The PDK used here is IHP SG13G2 with a modified .lib file: the timing, capacitance and power values were changed, while the .lef, .gds and wire RC files are unchanged. All results below are for the modified .lib, and differ from what the original PDK gives.

==> src/rtl/firefly_pwm_multi_if.sv <==
// Host-side bundle for firefly_pwm_multi: control/status register port plus
// the per-channel configuration request/busy handshake.
interface firefly_pwm_multi_if #(
    parameter int PWM_WIDTH = 8
) ();
    logic [31:0]          c_in;
    logic                 c_we;
    logic [31:0]          c_out;
    logic [3:0]           cfg_ch;
    logic [PWM_WIDTH-1:0] cfg_duty;
    logic                 cfg_mode;
    logic                 cfg_req;
    logic                 cfg_busy;

    modport master (
        output c_in, c_we, cfg_ch, cfg_duty, cfg_mode, cfg_req,
        input  c_out, cfg_busy
    );

    modport slave (
        input  c_in, c_we, cfg_ch, cfg_duty, cfg_mode, cfg_req,
        output c_out, cfg_busy
    );
endinterface

==> src/rtl/firefly_pwm_multi.sv <==
// Multi-channel LED PWM: one shared prescaled period counter drives CHANNELS
// outputs, each either at a static duty or breathing up/down once per period.
module firefly_pwm_multi #(
    parameter int CHANNELS       = 4,
    parameter int PWM_WIDTH      = 8,
    parameter int PRESCALE_WIDTH = 16
) (
    input  logic                clk,
    input  logic                reset,
    firefly_pwm_multi_if.slave  bus,
    output logic [CHANNELS-1:0] led_out
);

    typedef enum logic [1:0] {
        ST_IDLE = 2'd0,
        ST_LOAD = 2'd1,
        ST_DONE = 2'd2
    } cfg_state_t;

    localparam logic [PWM_WIDTH-1:0] PWM_MAX  = {PWM_WIDTH{1'b1}};
    localparam logic [PWM_WIDTH-1:0] PWM_ZERO = {PWM_WIDTH{1'b0}};
    localparam logic [PWM_WIDTH-1:0] PWM_ONE  = {{(PWM_WIDTH-1){1'b0}}, 1'b1};
    localparam logic                 DIR_UP   = 1'b0;
    localparam logic                 DIR_DOWN = 1'b1;

    cfg_state_t                state_q, state_d;
    logic [3:0]                ch_q, ch_d;
    logic [PWM_WIDTH-1:0]      cduty_q, cduty_d;
    logic                      cmode_q, cmode_d;
    logic                      busy_q, busy_d;

    logic                      enable_q, enable_d;
    logic [PRESCALE_WIDTH-1:0] prescale_q, prescale_d;
    logic [PRESCALE_WIDTH-1:0] pre_cnt_q, pre_cnt_d;
    logic [PWM_WIDTH-1:0]      pwm_cnt_q, pwm_cnt_d;

    logic [PWM_WIDTH-1:0]      duty_q  [CHANNELS];
    logic [PWM_WIDTH-1:0]      duty_d  [CHANNELS];
    logic [PWM_WIDTH-1:0]      level_q [CHANNELS];
    logic [PWM_WIDTH-1:0]      level_d [CHANNELS];
    logic [CHANNELS-1:0]       mode_q, mode_d;
    logic [CHANNELS-1:0]       dir_q, dir_d;
    logic [CHANNELS-1:0]       led_q, led_d;
    logic [CHANNELS-1:0]       step_s;
    logic                      flag_q, flag_d;

    logic                      tick_s;
    logic                      period_end_s;
    logic                      load_s;
    logic [PWM_WIDTH-1:0]      eff_s   [CHANNELS];
    logic                      ctrl_unused_s;

    assign ctrl_unused_s = ^bus.c_in[15:1];

    // Configuration FSM next state; latches the request only while idle.
    always_comb begin
        state_d = state_q;
        ch_d    = ch_q;
        cduty_d = cduty_q;
        cmode_d = cmode_q;
        case (state_q)
            ST_IDLE: begin
                if (bus.cfg_req) begin
                    ch_d    = bus.cfg_ch;
                    cduty_d = bus.cfg_duty;
                    cmode_d = bus.cfg_mode;
                    state_d = ST_LOAD;
                end else begin
                    state_d = ST_IDLE;
                end
            end
            ST_LOAD: state_d = ST_DONE;
            ST_DONE: state_d = ST_IDLE;
            default: state_d = ST_IDLE;
        endcase
        busy_d = (state_d != ST_IDLE);
    end

    // Control register, prescaler and shared period counter.
    always_comb begin
        enable_d   = enable_q;
        prescale_d = prescale_q;
        tick_s     = enable_q && (pre_cnt_q == prescale_q);
        if (bus.c_we) begin
            enable_d   = bus.c_in[0];
            prescale_d = bus.c_in[16 +: PRESCALE_WIDTH];
        end else begin
            enable_d   = enable_q;
            prescale_d = prescale_q;
        end
        if (bus.c_we || tick_s) begin
            pre_cnt_d = {PRESCALE_WIDTH{1'b0}};
        end else if (enable_q) begin
            pre_cnt_d = pre_cnt_q + {{(PRESCALE_WIDTH-1){1'b0}}, 1'b1};
        end else begin
            pre_cnt_d = pre_cnt_q;
        end
        if (tick_s) begin
            pwm_cnt_d = pwm_cnt_q + PWM_ONE;
        end else begin
            pwm_cnt_d = pwm_cnt_q;
        end
        period_end_s = tick_s && (pwm_cnt_q == PWM_MAX);
        load_s       = (state_q == ST_LOAD) && ({1'b0, ch_q} < 5'(CHANNELS));
    end

    // Per-channel duty/level update; a config write overrides a breath step.
    always_comb begin
        for (int i = 0; i < CHANNELS; i++) begin
            duty_d[i]  = duty_q[i];
            level_d[i] = level_q[i];
            mode_d[i]  = mode_q[i];
            dir_d[i]   = dir_q[i];
            step_s[i]  = 1'b0;
            if (load_s && (ch_q == 4'(i))) begin
                duty_d[i]  = cduty_q;
                mode_d[i]  = cmode_q;
                level_d[i] = cduty_q;
                dir_d[i]   = (cduty_q == PWM_MAX) ? DIR_DOWN : DIR_UP;
            end else if (period_end_s && mode_q[i]) begin
                step_s[i] = 1'b1;
                if (dir_q[i] == DIR_UP) begin
                    level_d[i] = (level_q[i] == PWM_MAX) ? PWM_MAX : level_q[i] + PWM_ONE;
                    dir_d[i]   = (level_d[i] == PWM_MAX) ? DIR_DOWN : DIR_UP;
                end else begin
                    level_d[i] = (level_q[i] == PWM_ZERO) ? PWM_ZERO : level_q[i] - PWM_ONE;
                    dir_d[i]   = (level_d[i] == PWM_ZERO) ? DIR_UP : DIR_DOWN;
                end
            end else begin
                level_d[i] = level_q[i];
                dir_d[i]   = dir_q[i];
            end
            eff_s[i] = mode_q[i] ? level_q[i] : duty_q[i];
            led_d[i] = enable_q && (pwm_cnt_q < eff_s[i]);
        end
    end

    // Channel 0 completes a breath when a down-step lands on zero.
    always_comb begin
        if (step_s[0] && (dir_q[0] == DIR_DOWN) && (level_q[0] == PWM_ONE)) begin
            flag_d = ~flag_q;
        end else begin
            flag_d = flag_q;
        end
    end

    // Configuration FSM state and latched request.
    always_ff @(posedge clk or negedge reset) begin
        if (!reset) begin
            state_q <= ST_IDLE;
            ch_q    <= 4'd0;
            cduty_q <= PWM_ZERO;
            cmode_q <= 1'b0;
            busy_q  <= 1'b0;
        end else begin
            state_q <= state_d;
            ch_q    <= ch_d;
            cduty_q <= cduty_d;
            cmode_q <= cmode_d;
            busy_q  <= busy_d;
        end
    end

    // Control, counters, breath flag and LED drive.
    always_ff @(posedge clk or negedge reset) begin
        if (!reset) begin
            enable_q   <= 1'b0;
            prescale_q <= {PRESCALE_WIDTH{1'b0}};
            pre_cnt_q  <= {PRESCALE_WIDTH{1'b0}};
            pwm_cnt_q  <= PWM_ZERO;
            flag_q     <= 1'b0;
            led_q      <= {CHANNELS{1'b0}};
            mode_q     <= {CHANNELS{1'b0}};
            dir_q      <= {CHANNELS{DIR_UP}};
        end else begin
            enable_q   <= enable_d;
            prescale_q <= prescale_d;
            pre_cnt_q  <= pre_cnt_d;
            pwm_cnt_q  <= pwm_cnt_d;
            flag_q     <= flag_d;
            led_q      <= led_d;
            mode_q     <= mode_d;
            dir_q      <= dir_d;
        end
    end

    // Per-channel duty and breathing level storage.
    always_ff @(posedge clk or negedge reset) begin
        if (!reset) begin
            for (int i = 0; i < CHANNELS; i++) begin
                duty_q[i]  <= PWM_ZERO;
                level_q[i] <= PWM_ZERO;
            end
        end else begin
            for (int i = 0; i < CHANNELS; i++) begin
                duty_q[i]  <= duty_d[i];
                level_q[i] <= level_d[i];
            end
        end
    end

    assign led_out      = led_q;
    assign bus.cfg_busy = busy_q;
    assign bus.c_out    = {16'(prescale_q), 13'd0, busy_q, enable_q, flag_q};

endmodule
==> src/flat_wrapper.sv <==
// flat-port wrapper written by rule: the top's interface ports become plain ports
module firefly_pwm_multi_flat 
#(
    parameter int CHANNELS       = 4,
    parameter int PWM_WIDTH      = 8,
    parameter int PRESCALE_WIDTH = 16
)
  (clk, reset, led_out, bus_c_in, bus_c_we, bus_cfg_ch, bus_cfg_duty, bus_cfg_mode, bus_cfg_req, bus_c_out, bus_cfg_busy);
  firefly_pwm_multi_if #(.PWM_WIDTH(PWM_WIDTH)) bus_i ();
  input  logic clk;
  input  logic reset;
  output logic [CHANNELS-1:0] led_out;
  input wire logic [$bits(bus_i.c_in)-1:0] bus_c_in;
  input wire logic [$bits(bus_i.c_we)-1:0] bus_c_we;
  input wire logic [$bits(bus_i.cfg_ch)-1:0] bus_cfg_ch;
  input wire logic [$bits(bus_i.cfg_duty)-1:0] bus_cfg_duty;
  input wire logic [$bits(bus_i.cfg_mode)-1:0] bus_cfg_mode;
  input wire logic [$bits(bus_i.cfg_req)-1:0] bus_cfg_req;
  output wire logic [$bits(bus_i.c_out)-1:0] bus_c_out;
  output wire logic [$bits(bus_i.cfg_busy)-1:0] bus_cfg_busy;
  assign bus_i.c_in = bus_c_in;
  assign bus_i.c_we = bus_c_we;
  assign bus_i.cfg_ch = bus_cfg_ch;
  assign bus_i.cfg_duty = bus_cfg_duty;
  assign bus_i.cfg_mode = bus_cfg_mode;
  assign bus_i.cfg_req = bus_cfg_req;
  assign bus_c_out = bus_i.c_out;
  assign bus_cfg_busy = bus_i.cfg_busy;
  firefly_pwm_multi #(.CHANNELS(CHANNELS), .PWM_WIDTH(PWM_WIDTH), .PRESCALE_WIDTH(PRESCALE_WIDTH)) u_core (.clk(clk), .reset(reset), .bus(bus_i), .led_out(led_out));
endmodule
==> config.mk <==
export PLATFORM = ihp-sg13g2
export DESIGN_NAME = firefly_pwm_multi_flat
export DESIGN_NICKNAME = d
export VERILOG_FILES = /design/src/rtl/firefly_pwm_multi_if.sv /design/src/rtl/firefly_pwm_multi.sv /design/src/flat_wrapper.sv
export SDC_FILE = /design/constraint.sdc
export NUM_CORES = 1
export LEC_CHECK = 0
export ABC_AREA = 1
export ABC_CLOCK_PERIOD_IN_PS = 1400
export BUFFER_PORTS_ARGS = -buffer_cell sg13g2_buf_1
export CORE_UTILIZATION = 45
export DETAILED_ROUTE_END_ITERATION = 16
export GPL_TIMING_DRIVEN = 0
export LIB_FILES = /design/modified/sg13g2_stdcell_typ_1p20V_25C.lib
export SLEW_MARGIN = 20
export SYNTH_ARGS = -nofsm -noshare
export SYNTH_HDL_FRONTEND = slang
export SYNTH_SLANG_ARGS = --single-unit
export TNS_END_PERCENT = 20
==> constraint.sdc <==
create_clock -name clk -period 1.4 [get_ports clk]
set_input_delay 0.14 -clock clk [delete_from_list [all_inputs] [get_ports clk]]
set_output_delay 0.14 -clock clk [all_outputs]
set_load 0.03 [all_outputs]
==> ihp-sg13g2_excerpts/config.mk <==
# Excerpt of ihp-sg13g2/config.mk
# The design's config.mk overrides what is set with ?=.
export DONT_USE_CELLS += \
sg13g2_lgcp_1 \
sg13g2_sighold \
sg13g2_slgcp_1 \
sg13g2_dfrbp_2
export CORE_MARGIN ?= 17.5
export PLACE_DENSITY ?= 0.65
export MIN_ROUTING_LAYER    ?= Metal2
export MAX_ROUTING_LAYER    ?= Metal5
==> ihp-sg13g2_excerpts/tech.lef <==
# Excerpt of ihp-sg13g2/lef/sg13g2_tech.lef
LAYER Metal1
  TYPE ROUTING ;
  DIRECTION HORIZONTAL ;
  PITCH 0.42 ;
  WIDTH 0.16 ;
END Metal1
LAYER Metal2
  TYPE ROUTING ;
  DIRECTION VERTICAL ;
  PITCH 0.48 ;
  WIDTH 0.20 ;
END Metal2
LAYER Metal3
  TYPE ROUTING ;
  DIRECTION HORIZONTAL ;
  PITCH 0.42 ;
  WIDTH 0.20 ;
END Metal3
LAYER Metal4
  TYPE ROUTING ;
  DIRECTION VERTICAL ;
  PITCH 0.48 ;
  WIDTH 0.20 ;
END Metal4
LAYER Metal5
  TYPE ROUTING ;
  DIRECTION HORIZONTAL ;
  PITCH 0.42 ;
  WIDTH 0.20 ;
END Metal5
# Excerpt of ihp-sg13g2/lef/sg13g2_stdcell.lef
SITE CoreSite
  CLASS CORE ;
  SIZE 0.48 BY 3.78 ;
END CoreSite
==> ihp-sg13g2_excerpts/setRC.tcl <==
# Excerpt of ihp-sg13g2/setRC.tcl
# kohm/um and pF/um, for estimates until the routed wires are extracted.
set_layer_rc -layer Metal2 -resistance 2.53519E-03 -capacitance 1.69121E-04
set_layer_rc -layer Metal3 -resistance 1.54329E-03 -capacitance 1.82832E-04
set_layer_rc -layer Metal4 -resistance 6.31424E-04 -capacitance 1.66454E-04
set_layer_rc -layer Metal5 -resistance 6.84051E-04 -capacitance 8.57431E-05
set_wire_rc -signal -resistance 2.07259E-03 -capacitance 1.73072E-04
set_wire_rc -clock -resistance 2.48603E-03 -capacitance 1.44812E-04
==> ihp-sg13g2_excerpts/modified/cells.lib <==
/* Modified .lib (not the original IHP SG13G2 values) */
/* An excerpt, not the whole library; the values are the modified ones that the flow read. It holds,
   for a selection of cell families, the type with the most instances after synthesis of the first
   run. It also covers part of the worst setup path after synthesis of the first run. Some of that
   path's arcs have their delay table, with only the index points near the path's slews and loads.
   Further tables are examples, with their first few index points only. Other cells, attributes and
   tables are omitted. */
/* /design/modified/sg13g2_stdcell_typ_1p20V_25C.lib (modified) */
library (sg13g2_stdcell_typ_1p20V_25C) {
  delay_model : table_lookup;
  capacitive_load_unit (1,pf);
  leakage_power_unit : "1pW";
  time_unit : "1ns";
  voltage_unit : "1V";
  nom_voltage : 1.2;
  power_lut_template (POWER_7x7ds1) {
    variable_1 : input_transition_time;
    variable_2 : total_output_net_capacitance;
  }
  lu_table_template (TIMING_DELAY_7x7ds1) {
    variable_1 : input_net_transition;
    variable_2 : total_output_net_capacitance;
  }
  power_lut_template (passive_POWER_7x1ds1) {
    variable_1 : input_transition_time;
  }
  cell (sg13g2_a21oi_1) {
    area : 9.072;
    cell_leakage_power : 65.2519;
    pin (Y) {
      direction : "output";
      function : "!((A1*A2)+B1)";
      timing () {
        related_pin : "A1";
        timing_sense : negative_unate;
        timing_type : combinational;
        cell_rise (TIMING_DELAY_7x7ds1) {
          index_1 ("0.0186, 0.0966");
          index_2 ("0.001, 0.0234, 0.039");
          values ( \
            "0.03659, 0.139388, 0.209614", \
            "0.0566653, 0.164706, 0.235263" \
          );
        }
      }
    }
    pin (A1) {
      direction : "input";
      capacitance : 0.0030742;
    }
    pin (A2) {
      direction : "input";
      capacitance : 0.00311048;
    }
    pin (B1) {
      direction : "input";
      capacitance : 0.00293586;
    }
  }
  cell (sg13g2_and2_1) {
    area : 9.072;
    cell_leakage_power : 64.6767;
    pin (X) {
      direction : "output";
      function : "(A*B)";
      timing () {
        related_pin : "A";
        timing_sense : positive_unate;
        timing_type : combinational;
        cell_rise (TIMING_DELAY_7x7ds1) {
          index_1 ("0.0186, 0.0966");
          index_2 ("0.001, 0.0234, 0.039");
          values ( \
            "0.0583418, 0.118872, 0.157331", \
            "0.0866687, 0.148056, 0.186447" \
          );
        }
      }
    }
    pin (A) {
      direction : "input";
      capacitance : 0.00274596;
    }
    pin (B) {
      direction : "input";
      capacitance : 0.00273901;
    }
  }
  cell (sg13g2_buf_1) {
    area : 7.2576;
    cell_leakage_power : 77.2219;
    pin (X) {
      direction : "output";
      function : "A";
    }
    pin (A) {
      direction : "input";
      capacitance : 0.00235393;
    }
  }
  cell (sg13g2_buf_8) {
    area : 23.5872;
    pin (X) {
      direction : "output";
      function : "A";
      timing () {
        related_pin : "A";
        timing_sense : positive_unate;
        timing_type : combinational;
        cell_fall (TIMING_DELAY_7x7ds1) {
          index_1 ("0.0186, 0.0966");
          index_2 ("0.001, 0.1872");
          values ( \
            "0.0636712, 0.12987", \
            "0.1012, 0.168621" \
          );
        }
      }
    }
    pin (A) {
      direction : "input";
      capacitance : 0.00890841;
    }
  }
  cell (sg13g2_dfrbpq_1) {
    area : 48.9888;
    cell_leakage_power : 490.095;
    pin (Q) {
      direction : "output";
      function : "IQ";
      timing () {
        related_pin : "CLK";
        timing_sense : non_unate;
        timing_type : rising_edge;
        cell_rise (TIMING_DELAY_7x7ds1) {
          index_1 ("0.0186, 0.0966");
          index_2 ("0.0234, 0.039, 0.0648");
          values ( \
            "0.168383, 0.201303, 0.255924", \
            "0.197374, 0.230382, 0.284731" \
          );
        }
      }
    }
    pin (CLK) {
      direction : "input";
      capacitance : 0.00340671;
      internal_power () {
        rise_power (passive_POWER_7x1ds1) {
          index_1 ("0.0186, 0.0966, 0.174");
          values ( \
            "0.0180063, 0.0173766, 0.0174196" \
          );
        }
      }
    }
    pin (D) {
      direction : "input";
      capacitance : 0.00174613;
    }
    pin (RESET_B) {
      direction : "input";
      capacitance : 0.00625659;
    }
    ff (IQ,IQN) {
      clear : "RESET_B'";
      clocked_on : "CLK";
      next_state : "D";
    }
  }
  cell (sg13g2_inv_1) {
    area : 5.4432;
    cell_leakage_power : 64.8933;
    pin (Y) {
      direction : "output";
      function : "!(A)";
      timing () {
        related_pin : "A";
        timing_sense : negative_unate;
        timing_type : combinational;
        cell_rise (TIMING_DELAY_7x7ds1) {
          index_1 ("0.0186, 0.0966");
          index_2 ("0.001, 0.0234");
          values ( \
            "0.0113106, 0.0466933", \
            "0.0219084, 0.0700585" \
          );
        }
      }
      internal_power () {
        related_pin : "A";
        rise_power (POWER_7x7ds1) {
          index_1 ("0.0186, 0.0966, 0.174");
          index_2 ("0.001, 0.0234");
          values ( \
            "0.002232, 0.00287022", \
            "0.00223134, 0.00251495", \
            "0.00250106, 0.00243307" \
          );
        }
      }
    }
    pin (A) {
      direction : "input";
      capacitance : 0.00295347;
    }
  }
  cell (sg13g2_mux2_1) {
    area : 18.144;
    cell_leakage_power : 174.901;
    pin (X) {
      direction : "output";
      function : "(!S*A0)+(S*A1)";
      timing () {
        related_pin : "A0";
        timing_sense : positive_unate;
        timing_type : combinational;
        cell_rise (TIMING_DELAY_7x7ds1) {
          index_1 ("0.0186, 0.0966, 0.174");
          index_2 ("0.001, 0.0234");
          values ( \
            "0.0474351, 0.0898365", \
            "0.068758, 0.111359", \
            "0.083268, 0.126405" \
          );
        }
      }
    }
    pin (A0) {
      direction : "input";
      capacitance : 0.00250249;
    }
    pin (A1) {
      direction : "input";
      capacitance : 0.00259615;
    }
    pin (S) {
      direction : "input";
      capacitance : 0.00454528;
    }
  }
  cell (sg13g2_nand2_1) {
    area : 7.2576;
    cell_leakage_power : 41.4353;
    pin (Y) {
      direction : "output";
      function : "!(A*B)";
    }
    pin (A) {
      direction : "input";
      capacitance : 0.00380943;
    }
    pin (B) {
      direction : "input";
      capacitance : 0.00393112;
    }
  }
  cell (sg13g2_nand2_2) {
    area : 10.8864;
    pin (Y) {
      direction : "output";
      function : "!(A*B)";
      timing () {
        related_pin : "A";
        timing_sense : negative_unate;
        timing_type : combinational;
        cell_fall (TIMING_DELAY_7x7ds1) {
          index_1 ("0.0186, 0.0966, 0.174");
          index_2 ("0.001, 0.0468, 0.078");
          values ( \
            "0.0222072, 0.10279, 0.155988", \
            "0.0389314, 0.135908, 0.189753", \
            "0.0483675, 0.164674, 0.221822" \
          );
        }
      }
    }
    pin (A) {
      direction : "input";
      capacitance : 0.00738094;
    }
    pin (B) {
      direction : "input";
      capacitance : 0.00754133;
    }
  }
  cell (sg13g2_nor2_1) {
    area : 7.2576;
    cell_leakage_power : 85.4112;
    pin (Y) {
      direction : "output";
      function : "!(A+B)";
      timing () {
        related_pin : "B";
        timing_sense : negative_unate;
        timing_type : combinational;
        cell_rise (TIMING_DELAY_7x7ds1) {
          index_1 ("0.0186, 0.0966");
          index_2 ("0.001, 0.0234");
          values ( \
            "0.0209118, 0.0990516", \
            "0.0344078, 0.119881" \
          );
        }
      }
      internal_power () {
        related_pin : "B";
        rise_power (POWER_7x7ds1) {
          index_1 ("0.0186, 0.0966, 0.174");
          index_2 ("0.001, 0.0234, 0.039");
          values ( \
            "0.00429406, 0.00509722, 0.00510204", \
            "0.0041337, 0.0046103, 0.00467858", \
            "0.00442992, 0.00456778, 0.00460438" \
          );
        }
      }
    }
    pin (A) {
      direction : "input";
      capacitance : 0.00282783;
    }
    pin (B) {
      direction : "input";
      capacitance : 0.00271473;
    }
  }
  cell (sg13g2_o21ai_1) {
    area : 9.072;
    cell_leakage_power : 115.242;
    pin (Y) {
      direction : "output";
      function : "!((A1+A2)*B1)";
      timing () {
        related_pin : "A1";
        timing_sense : negative_unate;
        timing_type : combinational;
        cell_rise (TIMING_DELAY_7x7ds1) {
          index_1 ("0.0186, 0.0966, 0.174");
          index_2 ("0.001, 0.0234, 0.039");
          values ( \
            "0.0528048, 0.176665, 0.261477", \
            "0.0753252, 0.202265, 0.287301", \
            "0.0899684, 0.224174, 0.309521" \
          );
        }
      }
    }
    pin (A1) {
      direction : "input";
      capacitance : 0.00357384;
    }
    pin (A2) {
      direction : "input";
      capacitance : 0.00354104;
    }
    pin (B1) {
      direction : "input";
      capacitance : 0.00340221;
    }
  }
  cell (sg13g2_tielo) {
    area : 7.2576;
    cell_leakage_power : 29.5025;
    pin (L_LO) {
      direction : "output";
      function : "0";
    }
  }
  cell (sg13g2_xnor2_1) {
    area : 14.5152;
    cell_leakage_power : 149.971;
    pin (Y) {
      direction : "output";
      function : "!(A^B)";
      timing () {
        related_pin : "A";
        timing_sense : non_unate;
        timing_type : combinational;
        cell_rise (TIMING_DELAY_7x7ds1) {
          index_1 ("0.0186, 0.0966");
          index_2 ("0.001, 0.0234");
          values ( \
            "0.0473246, 0.162181", \
            "0.0712859, 0.190167" \
          );
        }
      }
    }
    pin (A) {
      direction : "input";
      capacitance : 0.00657749;
    }
    pin (B) {
      direction : "input";
      capacitance : 0.00595332;
    }
  }
}
Results with the modified .lib:
---- Use of the excerpt's cells after synthesis of the first run ----
instances and area
  cell              count  area of all instances (µm²)
  nor2_1            352    2554.7
  inv_1             222    1208.4
  dfrbpq_1          134    6564.5
  a21oi_1           126    1143.1
  buf_1             33     239.5
  nand2_1           31     225.0
  o21ai_1           19     172.4
  nand2_2           14     152.4
  mux2_1            13     235.9
  xnor2_1           13     188.7
  buf_8             6      141.5
  and2_1            1      9.1
  tielo             1      7.3
  other types (19)  296    3064.1
  total             1261   15906.4

---- Worst setup path after synthesis of the first run, arc by arc ----
No wires, ideal clock.
start of the path
  path type ............................... reg-to-reg
  launch clock arrival .................... 0.0000 ns
arc by arc
  cell      pins    transitions  input transition (ns)  load (pF)  cell delay (ns)  arrival at the output (ns)
  dfrbpq_1  CLK->Q  rise->rise   0.0000                 0.0385     0.1933           0.1933
  nor2_1    A->Y    rise->fall   0.1243                 0.0056     0.0432           0.2365
  nor4_1    B->Y    fall->rise   0.0283                 0.0041     0.0890           0.3255
  nand2_1   B->Y    rise->fall   0.0775                 0.0028     0.0496           0.3751
  nor3_1    B->Y    fall->rise   0.0316                 0.0030     0.0551           0.4302
  inv_1     A->Y    rise->fall   0.0464                 0.0051     0.0211           0.4512
  nor2b_2   A->Y    fall->rise   0.0151                 0.0163     0.0442           0.4955
  nand2_2   A->Y    rise->fall   0.0503                 0.0106     0.0473           0.5427
  nor2_1    B->Y    fall->rise   0.0390                 0.0054     0.0400           0.5827
  nor2_2    B->Y    rise->fall   0.0389                 0.0174     0.0289           0.6116
  buf_8     A->X    fall->fall   0.0276                 0.0280     0.0776           0.6892
  nor3_1    A->Y    fall->rise   0.0266                 0.0028     0.0562           0.7454
  nor2_1    B->Y    rise->fall   0.0444                 0.0029     0.0201           0.7655
  inv_1     A->Y    fall->rise   0.0129                 0.0017     0.0117           0.7772
at the end point
  arrival time ............................ 0.7772 ns
  data required time ...................... 1.3151 ns
  path slack .............................. 0.5380 ns

Results with the modified .lib:
==> run metrics, run 1 <==
first-pass GRT wire length 53340 um; compound-gate portion of the synthesized area 9.453%; Cell Pwr Density 1152 nW/um^2; Final setup viols 0; core area 34760 um^2; max-cap viol count 0; Sw Ratio 20.83%; worst reg-to-reg path cell count 15; Slew Viols, Final 0; failing checks fanout limit; clock power share 25.5%; reg-to-reg endpoint u_core.level_q[6]; worst-skew pair later-pin latency 380 ps; DPL Wire Length 25230 um; worst-margin pin slew 293.3 ps; CTS sink cnt 134; initial antenna violation count 0; nets 1514; buffers added on ports 56; vias in the first global route 8314; max-fanout violation count 1; pin count of the biggest net entering global routing 17; Hold Vio Cnt, Final 0; Pleak 643.0 nW; area post-placement 16780 um^2; area delta synth->final 18.87%; hold depth 4; die span in y 223.0 um; Logic pwr share 24.7%; Post-CTS Setup Inserts 0; RR Startpoint u_core.pwm_cnt_q[0]; Worst Hold Class input pin to flop; Syn Area/Cell 12.61 um^2; fin util 54.39%; post-route setup TNS 0 ps; grt ovf 0; Antenna Cells 0; post-route ant nets 0; DP Cell Count 1381; Total Routed Length 33210 um; Synth Instances 1261; register bit total from synthesis 134; Sequential Area 6565 um^2; final instance area 18910 um^2; CTS tree done; Finished Layout Cells 1469; endpoint class of the critical path flop; relative slew slack 88.30%; Distinct cells, synth 32; Critical Path Source Type flop; Die Area 49730 um^2; largest family of logic cells by synthesized area simple AND/OR/NAND/NOR gates; critical path class flop to flop; register-to-register path setup slack 160 ps; Peak Freq 804.8 MHz; # IOs 86; WHS Endpoint u_core.pre_cnt_q[0]; Final period util 88.76%; number of tapcells 0; DRC 0; VDD IR-drop max 0.02190 V; Cell Area, Synth 15910 um^2; portion of total power attributed to sequential cells 49.8%; RSZ-0062 raised after global routing false; Inserted Clock Buffers 49; CP Data Arrival Time 1530 ps; predominant post-synthesis flop cell dfrbpq_1; average vias per placed instance 5.706; Min Hold Slack 31.83 ps; via count 8382; register area share after synthesis 41.27%; internal power 17.24 mW; clock root cell buf_8; setup ws final 157.4 ps; global placer's final weighted congestion 0.5229; CP Max Fanout 8; DRT iter0 DRCs 523; die width 223.0 um; hold path startpoint bus_c_we; yosys synthesis warning count 1; drt first pass iters 5; Switching Power 4.535 mW; outcome finished with violations; share of cells above drive strength 1 11.03%; area occupied by multi-input gates 7405 um^2; fillers 2009; Layout Skew 10.39 ps; post-synthesis mux area share 1.483%; Worst EP required 1690 ps; Initial Utilization 45.76%; Global Route Usage Sum 9.163%; CTS H-tree depth 5; Final Power 21.78 mW; Worst-path clk slew 30 ps; final worst path period need 1243 ps; per-cell routed wire length 22.61 um; Hold Buf Count CTS 33; std cell rows 49; simple-gate area share of the yosys netlist 33.97%; post-cts resize count 0; Clock Tree Buf Depth 3; XOR/XNOR Fraction of Synth Area 1.643%; Place WS -170.5 ps
-- cell type report --
| cell class | count | area share (%) |
|---|---|---|
| Multi-Input combinational cell | 830 | 39.16 |
| Sequential cell | 134 | 34.72 |
| Clock buffer | 55 | 8.416 |
| Timing Repair Buffer | 141 | 6.995 |
| Inverter | 237 | 6.986 |
| Buffer | 59 | 3.224 |
| Tie cell | 13 | 0.4990 |
-- kinds of logic after synthesis --
family / after synthesis
AOI/OAI and AO/OA: 161
xor gates and xnor gates: 18
buffers and inverters: 296
DFF: 134
muxes: 13
other: 1
and+or+nand+nor: 638
-- flip-flops by register name, summed over array words and instances (netlist names) --
name / flops
u_core.state_q: 2
u_core.dir_q: 4
u_core.flag_q: 1
u_core.prescale_q: 16
u_core.led_out: 4
u_core.mode_q: 4
u_core.pre_cnt_q: 16
u_core.pwm_cnt_q: 8
u_core.bus.cfg_busy: 1
u_core.duty_q: 32
u_core.ch_q: 4
u_core.cduty_q: 8
u_core.enable_q: 1
u_core.cmode_q: 1
u_core.level_q: 32
-- how the worst max path moves through the flow --
| stage | to | slack [ps] | from | cells past startpoint |
|---|---|---|---|---|
| after global placement | u_core.dir_q[1] | -2650 | reset | 1 |
| after global routing | u_core.level_q[4] | 50 | u_core.pwm_cnt_q[0] | 15 |
| final | u_core.level_q[6] | 160 | u_core.pwm_cnt_q[0] | 15 |
| after floorplan | u_core.dir_q[1] | 540 | u_core.prescale_q[10] | 13 |
| after CTS | u_core.level_q[4] | 170 | u_core.pwm_cnt_q[5] | 11 |
| after detailed placement | u_core.duty_q[1] | -170 | reset | 6 |
-- placed cells by master, fill, tap and decap left out, types with 19 or more instances in the layout --
master	netlist	routed
nor2_1	352	352
inv_1	222	222
nor4_1	19	19
nand2_1	31	31
dfrbpq_1	134	134
nor3_1	122	122
buf_8	6	39
dlygate4sd3_1	0	33
nor2b_1	39	39
nor2_2	22	22
buf_1	33	141
a21oi_1	126	126
o21ai_1	19	19
-- routing by layer --
metal / global-route usage [%] / up-vias / wire length [um]
Metal5: 0 / - / 38
Metal2: 22.73 / 3729 / 17570
Metal4: 0.07075 / 2 / 1080
Metal3: 14.64 / 181 / 14520
Metal1: - / 4470 / -
-- worst max-delay path, stage by stage (launching register included) --
cell and delay, ps:
dfrbpq_1 220, nand2_2 70, nor2_1 30, inv_1 20, nor2_1 30, inv_1 30, nor2_2 30, nand2_1 80
nor3_2 70, nand2_2 120, nor2_1 60, nor2_2 40, buf_8 80, buf_1 150, a21oi_1 90, inv_1 20
-- power groups by stage --
stage	Sequential, mW	Clock (mW)	Combinational (mW)
after CTS	10.8	5.61	5.37
after floorplan	10.9	0	4.23
after global routing	10.9	5.81	5.93
after global placement	11.0	0	5.16
after detailed placement	10.9	0	5.28
final	10.8	5.55	5.39
-- cell usage after synthesis, drive strengths merged (3+ instances only) --
library cell | n | share of area, %
o21ai | 19 | 1.1
nor2b | 48 | 2.9
nand4 | 5 | 0.34
a21oi | 127 | 7.3
nor2 | 374 | 18
mux2 | 13 | 1.5
a22oi | 12 | 0.82
a221oi | 3 | 0.27
buf | 59 | 3.8
xor2 | 5 | 0.46
dfrbpq | 134 | 41
inv | 237 | 8.3
xnor2 | 13 | 1.2
nand2 | 45 | 2.4
nor3 | 139 | 8.7
nor4 | 22 | 1.7
(Power assumes the default switching activity.)
==> run 2, diff against run 1 <==
Settings changed: ABC_CLOCK_PERIOD_IN_PS 1400 to 1000, CORE_UTILIZATION 45 to 50, PLACE_DENSITY set to 0.73.
Clock period 1.4 ns to 1 ns, I/O delays scaled along.
Results with the modified .lib:
==> run metrics, run 2 (synthesis results as in run 1) <==
final worst path period need 1009 ps (-233.7 ps); setup ws final -8.881 ps (-166.3 ps); global placer's final weighted congestion 0.5042 (-3.6%); leading cell type in the layout, fill and taps excluded nor2_1; outcome finished with violations; Sw Ratio 21.18% (+0.36 points); fillers 1579 (-21%); grt ovf 0 (unchanged); post-route ant nets 0 (unchanged); Total Routed Length 34970 um (+5.3%); VDD IR-drop max 0.02172 V (-0.81%); failing checks fanout limit, setup timing; internal power 24.49 mW (+42%); max-fanout violation count 1 (unchanged); worst-skew pair later-pin latency 390 ps (about the same); Worst Hold Class input pin to flop; core area 30960 um^2 (-11%); critical path class flop to flop; CP max-delay cell dfrbpq_1; CTS tree done; Final setup viols 6 (+6); clock root cell buf_8; Final period util 100.9% (+12 points); RSZ-0062 raised after global routing true; share of cells above drive strength 1 19.72% (+8.7 points); max-cap viol count 0 (unchanged); Critical Path Source Type flop; std cell rows 46 (-6.1%); Clock Tree Buf Depth 3 (unchanged); endpoint class of the critical path flop; Initial Utilization 51.37% (+5.6 points); via count 8771 (+4.6%); CP Data Arrival Time 1310 ps (-220 ps); initial antenna violation count 0 (unchanged); pin count of the biggest net entering global routing 17 (unchanged); CTS H-tree depth 5 (unchanged); Logic pwr share 25.8% (+1.1 points); Min Hold Slack 54.92 ps (+23.09 ps); final instance area 19990 um^2 (+5.7%); Peak Freq 991.2 MHz (+23%); relative slew slack 87.99% (-0.32 points); CP Max Fanout 8 (unchanged); Layout Skew 10.02 ps (-0.3669 ps); Largest delay share family, worst path simple AND/OR/NAND/NOR gates; die width 213.4 um (-4.3%); slowest stage delay, CP 150 ps (-70 ps); Pleak 510.9 nW (-21%); portion of total power attributed to sequential cells 49.1% (-0.7 points); # IOs 86 (unchanged); CP Cell Sequence xor2_1 -> nor3_1 -> inv_1 -> nor3_2 -> inv_1 -> nor2b_2 -> nand2_2 -> nor2_2 -> nor2_2 -> buf_8 -> buf_16 -> nor3_2 -> nor3_1 -> inv_1; Metal2 layer wirelength in the final routing 18700 um (+6.5%); Largest regs u_core.duty_q: 32 flops, u_core.level_q: 32 flops; Die Area 45520 um^2 (-8.5%); per-cell routed wire length 23.22 um (+2.7%); area post-placement 16770 um^2 (about the same); Worst-path clk slew 30 ps (about the same); DPL Wire Length 24760 um (-1.9%); CTS sink cnt 134 (unchanged); top sig layer Metal4; nets 1551 (+2.4%); die span in y 213.4 um (-4.3%); Hold Vio Cnt, Final 0 (unchanged); WP buf/inv 5 (unchanged); post-route setup TNS -24.68 ps (-24.68 ps); DRT iter0 DRCs 534 (+2.1%); vias in the first global route 8573 (+3.1%); routed wl Metal3 14900 um (+2.6%); worst-margin pin slew 301.2 ps (+7.930 ps); Cell Pwr Density 1554 nW/um^2 (+35%); clock power share 25.1% (-0.4 points); Switching Power 6.583 mW (+45%); average vias per placed instance 5.824 (+2.1%); Slew Viols, Final 0 (unchanged); number of tapcells 0 (unchanged); Global Route Usage Sum 10.24% (+1.1 points); Inserted Clock Buffers 49 (unchanged); Metal4 WL post-DR 1371 um (+27%); Worst EP required 1300 ps (-390 ps); area delta synth->final 25.70%; Antenna Cells 0 (unchanged); first-pass GRT wire length 55170 um (+3.4%); drt first pass iters 4 (-1); most frequent cells in the layout 327 x nor2_1, 215 x inv_1, 152 x buf_1, 110 x a21oi_1, 106 x nor3_1; DRC 0 (unchanged); buffers added on ports 56 (unchanged); Worst path most repeated cell inv_1
## run 2: cell count changes in the layout (fill, tap and decap cells not counted), moves of 7 or more
cell      change
nor3_2       +16
a21oi_1      -16
buf_4        +12
a21oi_2      +16
dfrbpq_1     -32
nor2_2       +25
dfrbpq_2     +32
nor3_1       -16
buf_1        +11
nor2_1       -25
inv_1         -7
## run 2: repair_timing
action,CTS,global route
endpoints found under the setup margin,64,79
hold endpoints to repair,37,0
setup buffers,12,26
gates resized for setup,69,95
hold buffers,36,0
pin swaps,14,33
## run 2: tightest hold or removal path: stages
cell	delay (ps)
buf_1	100
nor2_1	110
nor3_1	40
nor2_1	30
nor3_1	20
## run 2: layer usage
metal / track usage (%) / vias to the layer above
Metal4: 0.1260 / 0
Metal5: 0 / -
Metal1: - / 4530
Metal3: 15.73 / 237
Metal2: 26.17 / 4004
## run 2: path summary, 6_finish.rpt
check,from,depth (start not counted),slack (ps),end
max,u_core.prescale_q[15],14,-9,u_core.level_q[18]
min,bus_c_we,5,50,u_core.pre_cnt_q[13]
max reg2reg,u_core.prescale_q[15],14,-9,u_core.level_q[18]
min reg2reg,u_core.state_q[1],1,200,u_core.state_q[1]
max in group asynchronous,reset,4,140,u_core.pre_cnt_q[11]
min in group asynchronous,reset,2,170,u_core.state_q[1]
## run 2: layout make-up
class	count	area [um^2]	share of cell area (%)
Multi-Input combinational cell	830	7793	38.97
Sequential cell	134	6623	33.12
Timing Repair Buffer	181	1943	9.719
Clock buffer	55	1591	7.958
Inverter	237	1341	6.706
Buffer	56	609.6	3.049
Tie cell	13	94.35	0.4719
## run 2: power groups by stage
stage	Combinational [mW]	Clock (mW)	Sequential, mW
after floorplan	5.93	0	15.2
final	8.03	7.80	15.2
after global placement	7.14	0	15.4
after CTS	7.63	7.82	15.2
after global routing	8.81	8.09	15.3
after detailed placement	7.36	0	15.3
## run 2: per-stage QoR
step	util, %	power, mW	std cells	setup WS [ps]
after floorplan	-	21.17	1273	138.0
after global placement	52.96	22.52	1329	-2968
after detailed placement	54.16	22.62	1380	-284.6
after CTS	62.67	30.64	1481	-53.95
after global routing	64.57	32.24	1506	-61.74
final	64.57	31.08	1506	-8.881
==> run 3, diff against run 2 <==
Settings changed: ABC_AREA 1 to not set, CORE_UTILIZATION 50 to 54, PLACE_DENSITY 0.73 to 0.78.
Results with the modified .lib:
==> run metrics, run 3 <==
post-route ant nets 0 (unchanged); Antenna Cells 0 (unchanged); Place WS -695.0 ps (-410.5 ps); RSZ-0062 raised after global routing true; die width 202.9 um (-4.9%); number of tapcells 0 (unchanged); # IOs 86 (unchanged); Cell Area, Synth 15220 um^2 (-4.3%); vias in the first global route 7781 (-9.2%); most frequent cells in the layout 181 x buf_1, 109 x dfrbpq_1, 107 x o21ai_1, 91 x nand2_1, 81 x mux2_1; setup ws final -279.7 ps (-270.8 ps); Distinct cells, synth 34 (+6.3%); Synth top cells by count 134 x dfrbpq_1, 107 x o21ai_1, 91 x nand2_1; post-route setup TNS -11900 ps (-11870 ps); pin count of the biggest net entering global routing 17 (unchanged); via count 8117 (-7.5%); leading cell type in the layout, fill and taps excluded buf_1; CTS sink cnt 134 (unchanged); VDD IR-drop max 0.02341 V (+7.8%); Worst path most repeated cell buf_8; slowest stage delay, CP 200 ps (+50 ps); Pleak 433.3 nW (-15%); yosys synthesis warning count 1 (unchanged); register area share after synthesis 43.14% (+1.9 points); Critical Path Source Type flop; std cell rows 44 (-4.3%); area post-placement 16340 um^2 (-2.6%); CP Cell Sequence xor2_1 -> nor4_2 -> and3_2 -> buf_8 -> and4_1 -> buf_8 -> nand4_1 -> a221oi_1 -> a21oi_1; Worst-path clk slew 30 ps (about the same); Final setup viols 64 (+58); Synth top area share 43.14% (+1.9 points); Worst EP required 1290 ps (about the same); Synth Instances 987 (-22%); Syn Area/Cell 15.42 um^2 (+22%); leading area contributor after synthesis dfrbpq_1; nets 1283 (-17%); largest cells by area after synthesis dfrbpq_1 43%, mux2_1 9.7%, o21ai_1 6.4%, nand2_1 4.3%, buf_1 3.7%; DP Cell Count 1126 (-18%); outcome finished with violations; first-pass GRT wire length 53090 um (-3.8%); Final Power 31.40 mW (+1.0%); Peak Freq 781.4 MHz (-21%); critical path class flop to flop; Final period util 128.0% (+27 points); CTS tree done; initial antenna violation count 0 (unchanged); top-count cell post-synth dfrbpq_1; Clock Tree Buf Depth 3 (unchanged); worst-skew pair later-pin latency 390 ps (about the same); clock root cell buf_8; die span in y 202.9 um (-4.9%); share of cells above drive strength 1 16.36% (-3.4 points); core area 27860 um^2 (-10%); CTS H-tree depth 5 (unchanged); grt ovf 0 (unchanged); global placer's final weighted congestion 0.5253 (+4.2%); Layout Skew 11.16 ps (+1.143 ps); predominant post-synthesis flop cell dfrbpq_1; Cell Pwr Density 1614 nW/um^2 (+3.8%); average vias per placed instance 6.541 (+12%); Total Routed Length 34790 um (-0.53%); fin util 69.83% (+5.3 points); worst-margin pin slew 316.0 ps (+14.82 ps); endpoint class of the critical path flop; Min Hold Slack 92.21 ps (+37.29 ps); buffers added on ports 56 (unchanged); register bit total from synthesis 134 (unchanged); max-fanout violation count 1 (unchanged); Global Route Usage Sum 11.07% (+0.84 points); Die Area 41160 um^2 (-9.6%); area delta synth->final 27.84%; Finished Layout Cells 1241 (-18%); DRT iter0 DRCs 693 (+30%); Slew Viols, Final 0 (unchanged); Hold Vio Cnt, Final 0 (unchanged); Worst Hold Class input pin to flop; failing checks fanout limit, setup timing; Inserted Clock Buffers 49 (unchanged); CP Max Fanout 4 (-4); CP max-delay cell and3_2; drt first pass iters 4 (unchanged); relative slew slack 87.40% (-0.59 points); DRC 0 (unchanged); final worst path period need 1280 ps (+270.8 ps); CP Data Arrival Time 1570 ps (+260 ps); Largest regs u_core.duty_q: 32 flops, u_core.level_q: 32 flops; per-cell routed wire length 28.03 um (+21%); DPL Wire Length 23270 um (-6.0%); final instance area 19460 um^2 (-2.7%); Initial Utilization 54.62% (+3.3 points); max-cap viol count 0 (unchanged)
==> run 3: kinds of logic after synthesis <==
kind of cell,after synthesis,share of synthesized area (%)
flops,134,43.14
mux,81,9.657
simple gates,359,21.23
other cells,1,0.04769
buf+inv,163,8.501
compound gates,205,13.23
xor+xnor,44,4.197
==> run 3: path summary, 6_finish.rpt <==
kind / start / end / slack (ps) / depth (start not counted)
setup / recovery: u_core.pre_cnt_q[2] / u_core.dir_q[2] / -280 / 9
hold / removal: bus_c_we / u_core.enable_q / 90 / 4
max in group asynchronous: reset / u_core.led_out[1] / 140 / 5
setup reg to reg: u_core.pre_cnt_q[2] / u_core.dir_q[2] / -280 / 9
min in group asynchronous: reset / u_core.level_q[9] / 210 / 3
hold reg to reg: u_core.state_q[1] / u_core.state_q[1] / 200 / 1
==> run 3: worst max-delay path: cells and delay by family, from the launching register on <==
family,cells,cell delay (ps)
AND/OR/NAND/NOR,4,540
XOR/XNOR,1,110
AO/OA/AOI/OAI,2,190
buffers and inverters,2,180
flip-flops,1,160
==> run 3: repair_timing <==
item / in CTS / in global routing
setup buffers: 24 / 9
hold endpoints to repair: 31 / 0
hold buffers: 33 / 0
resized for setup: 106 / 46
endpoints found under the setup margin: 112 / 113
pin swaps: 44 / 28
==> run 3: cell type report <==
class / instances / area (um^2)
tie cells: 13 / 94.35
clock buffers: 58 / 1613
fillers: 1216 / 8406
plain buffers: 104 / 1138
inverters: 51 / 279.4
repair buffers: 192 / 2219
multi-input cells: 689 / 7503
flip-flops and latches: 134 / 6610
==> run 3: report_power, final <==
group | switching [mW] | total (mW) | internal, mW
combinational | 3.82 | 8.07 | 4.25
clock | 2.24 | 7.88 | 5.64
sequential | 0.485 | 15.4 | 15.0
total | 6.54 | 31.4 | 24.9
==> run 3: per-layer routing <==
metal | GRT usage, % | wire [um]
Metal2 | 28.82 | 18340
Metal4 | 0.1407 | 1412
Metal3 | 16.73 | 14960
Metal5 | 0 | 67
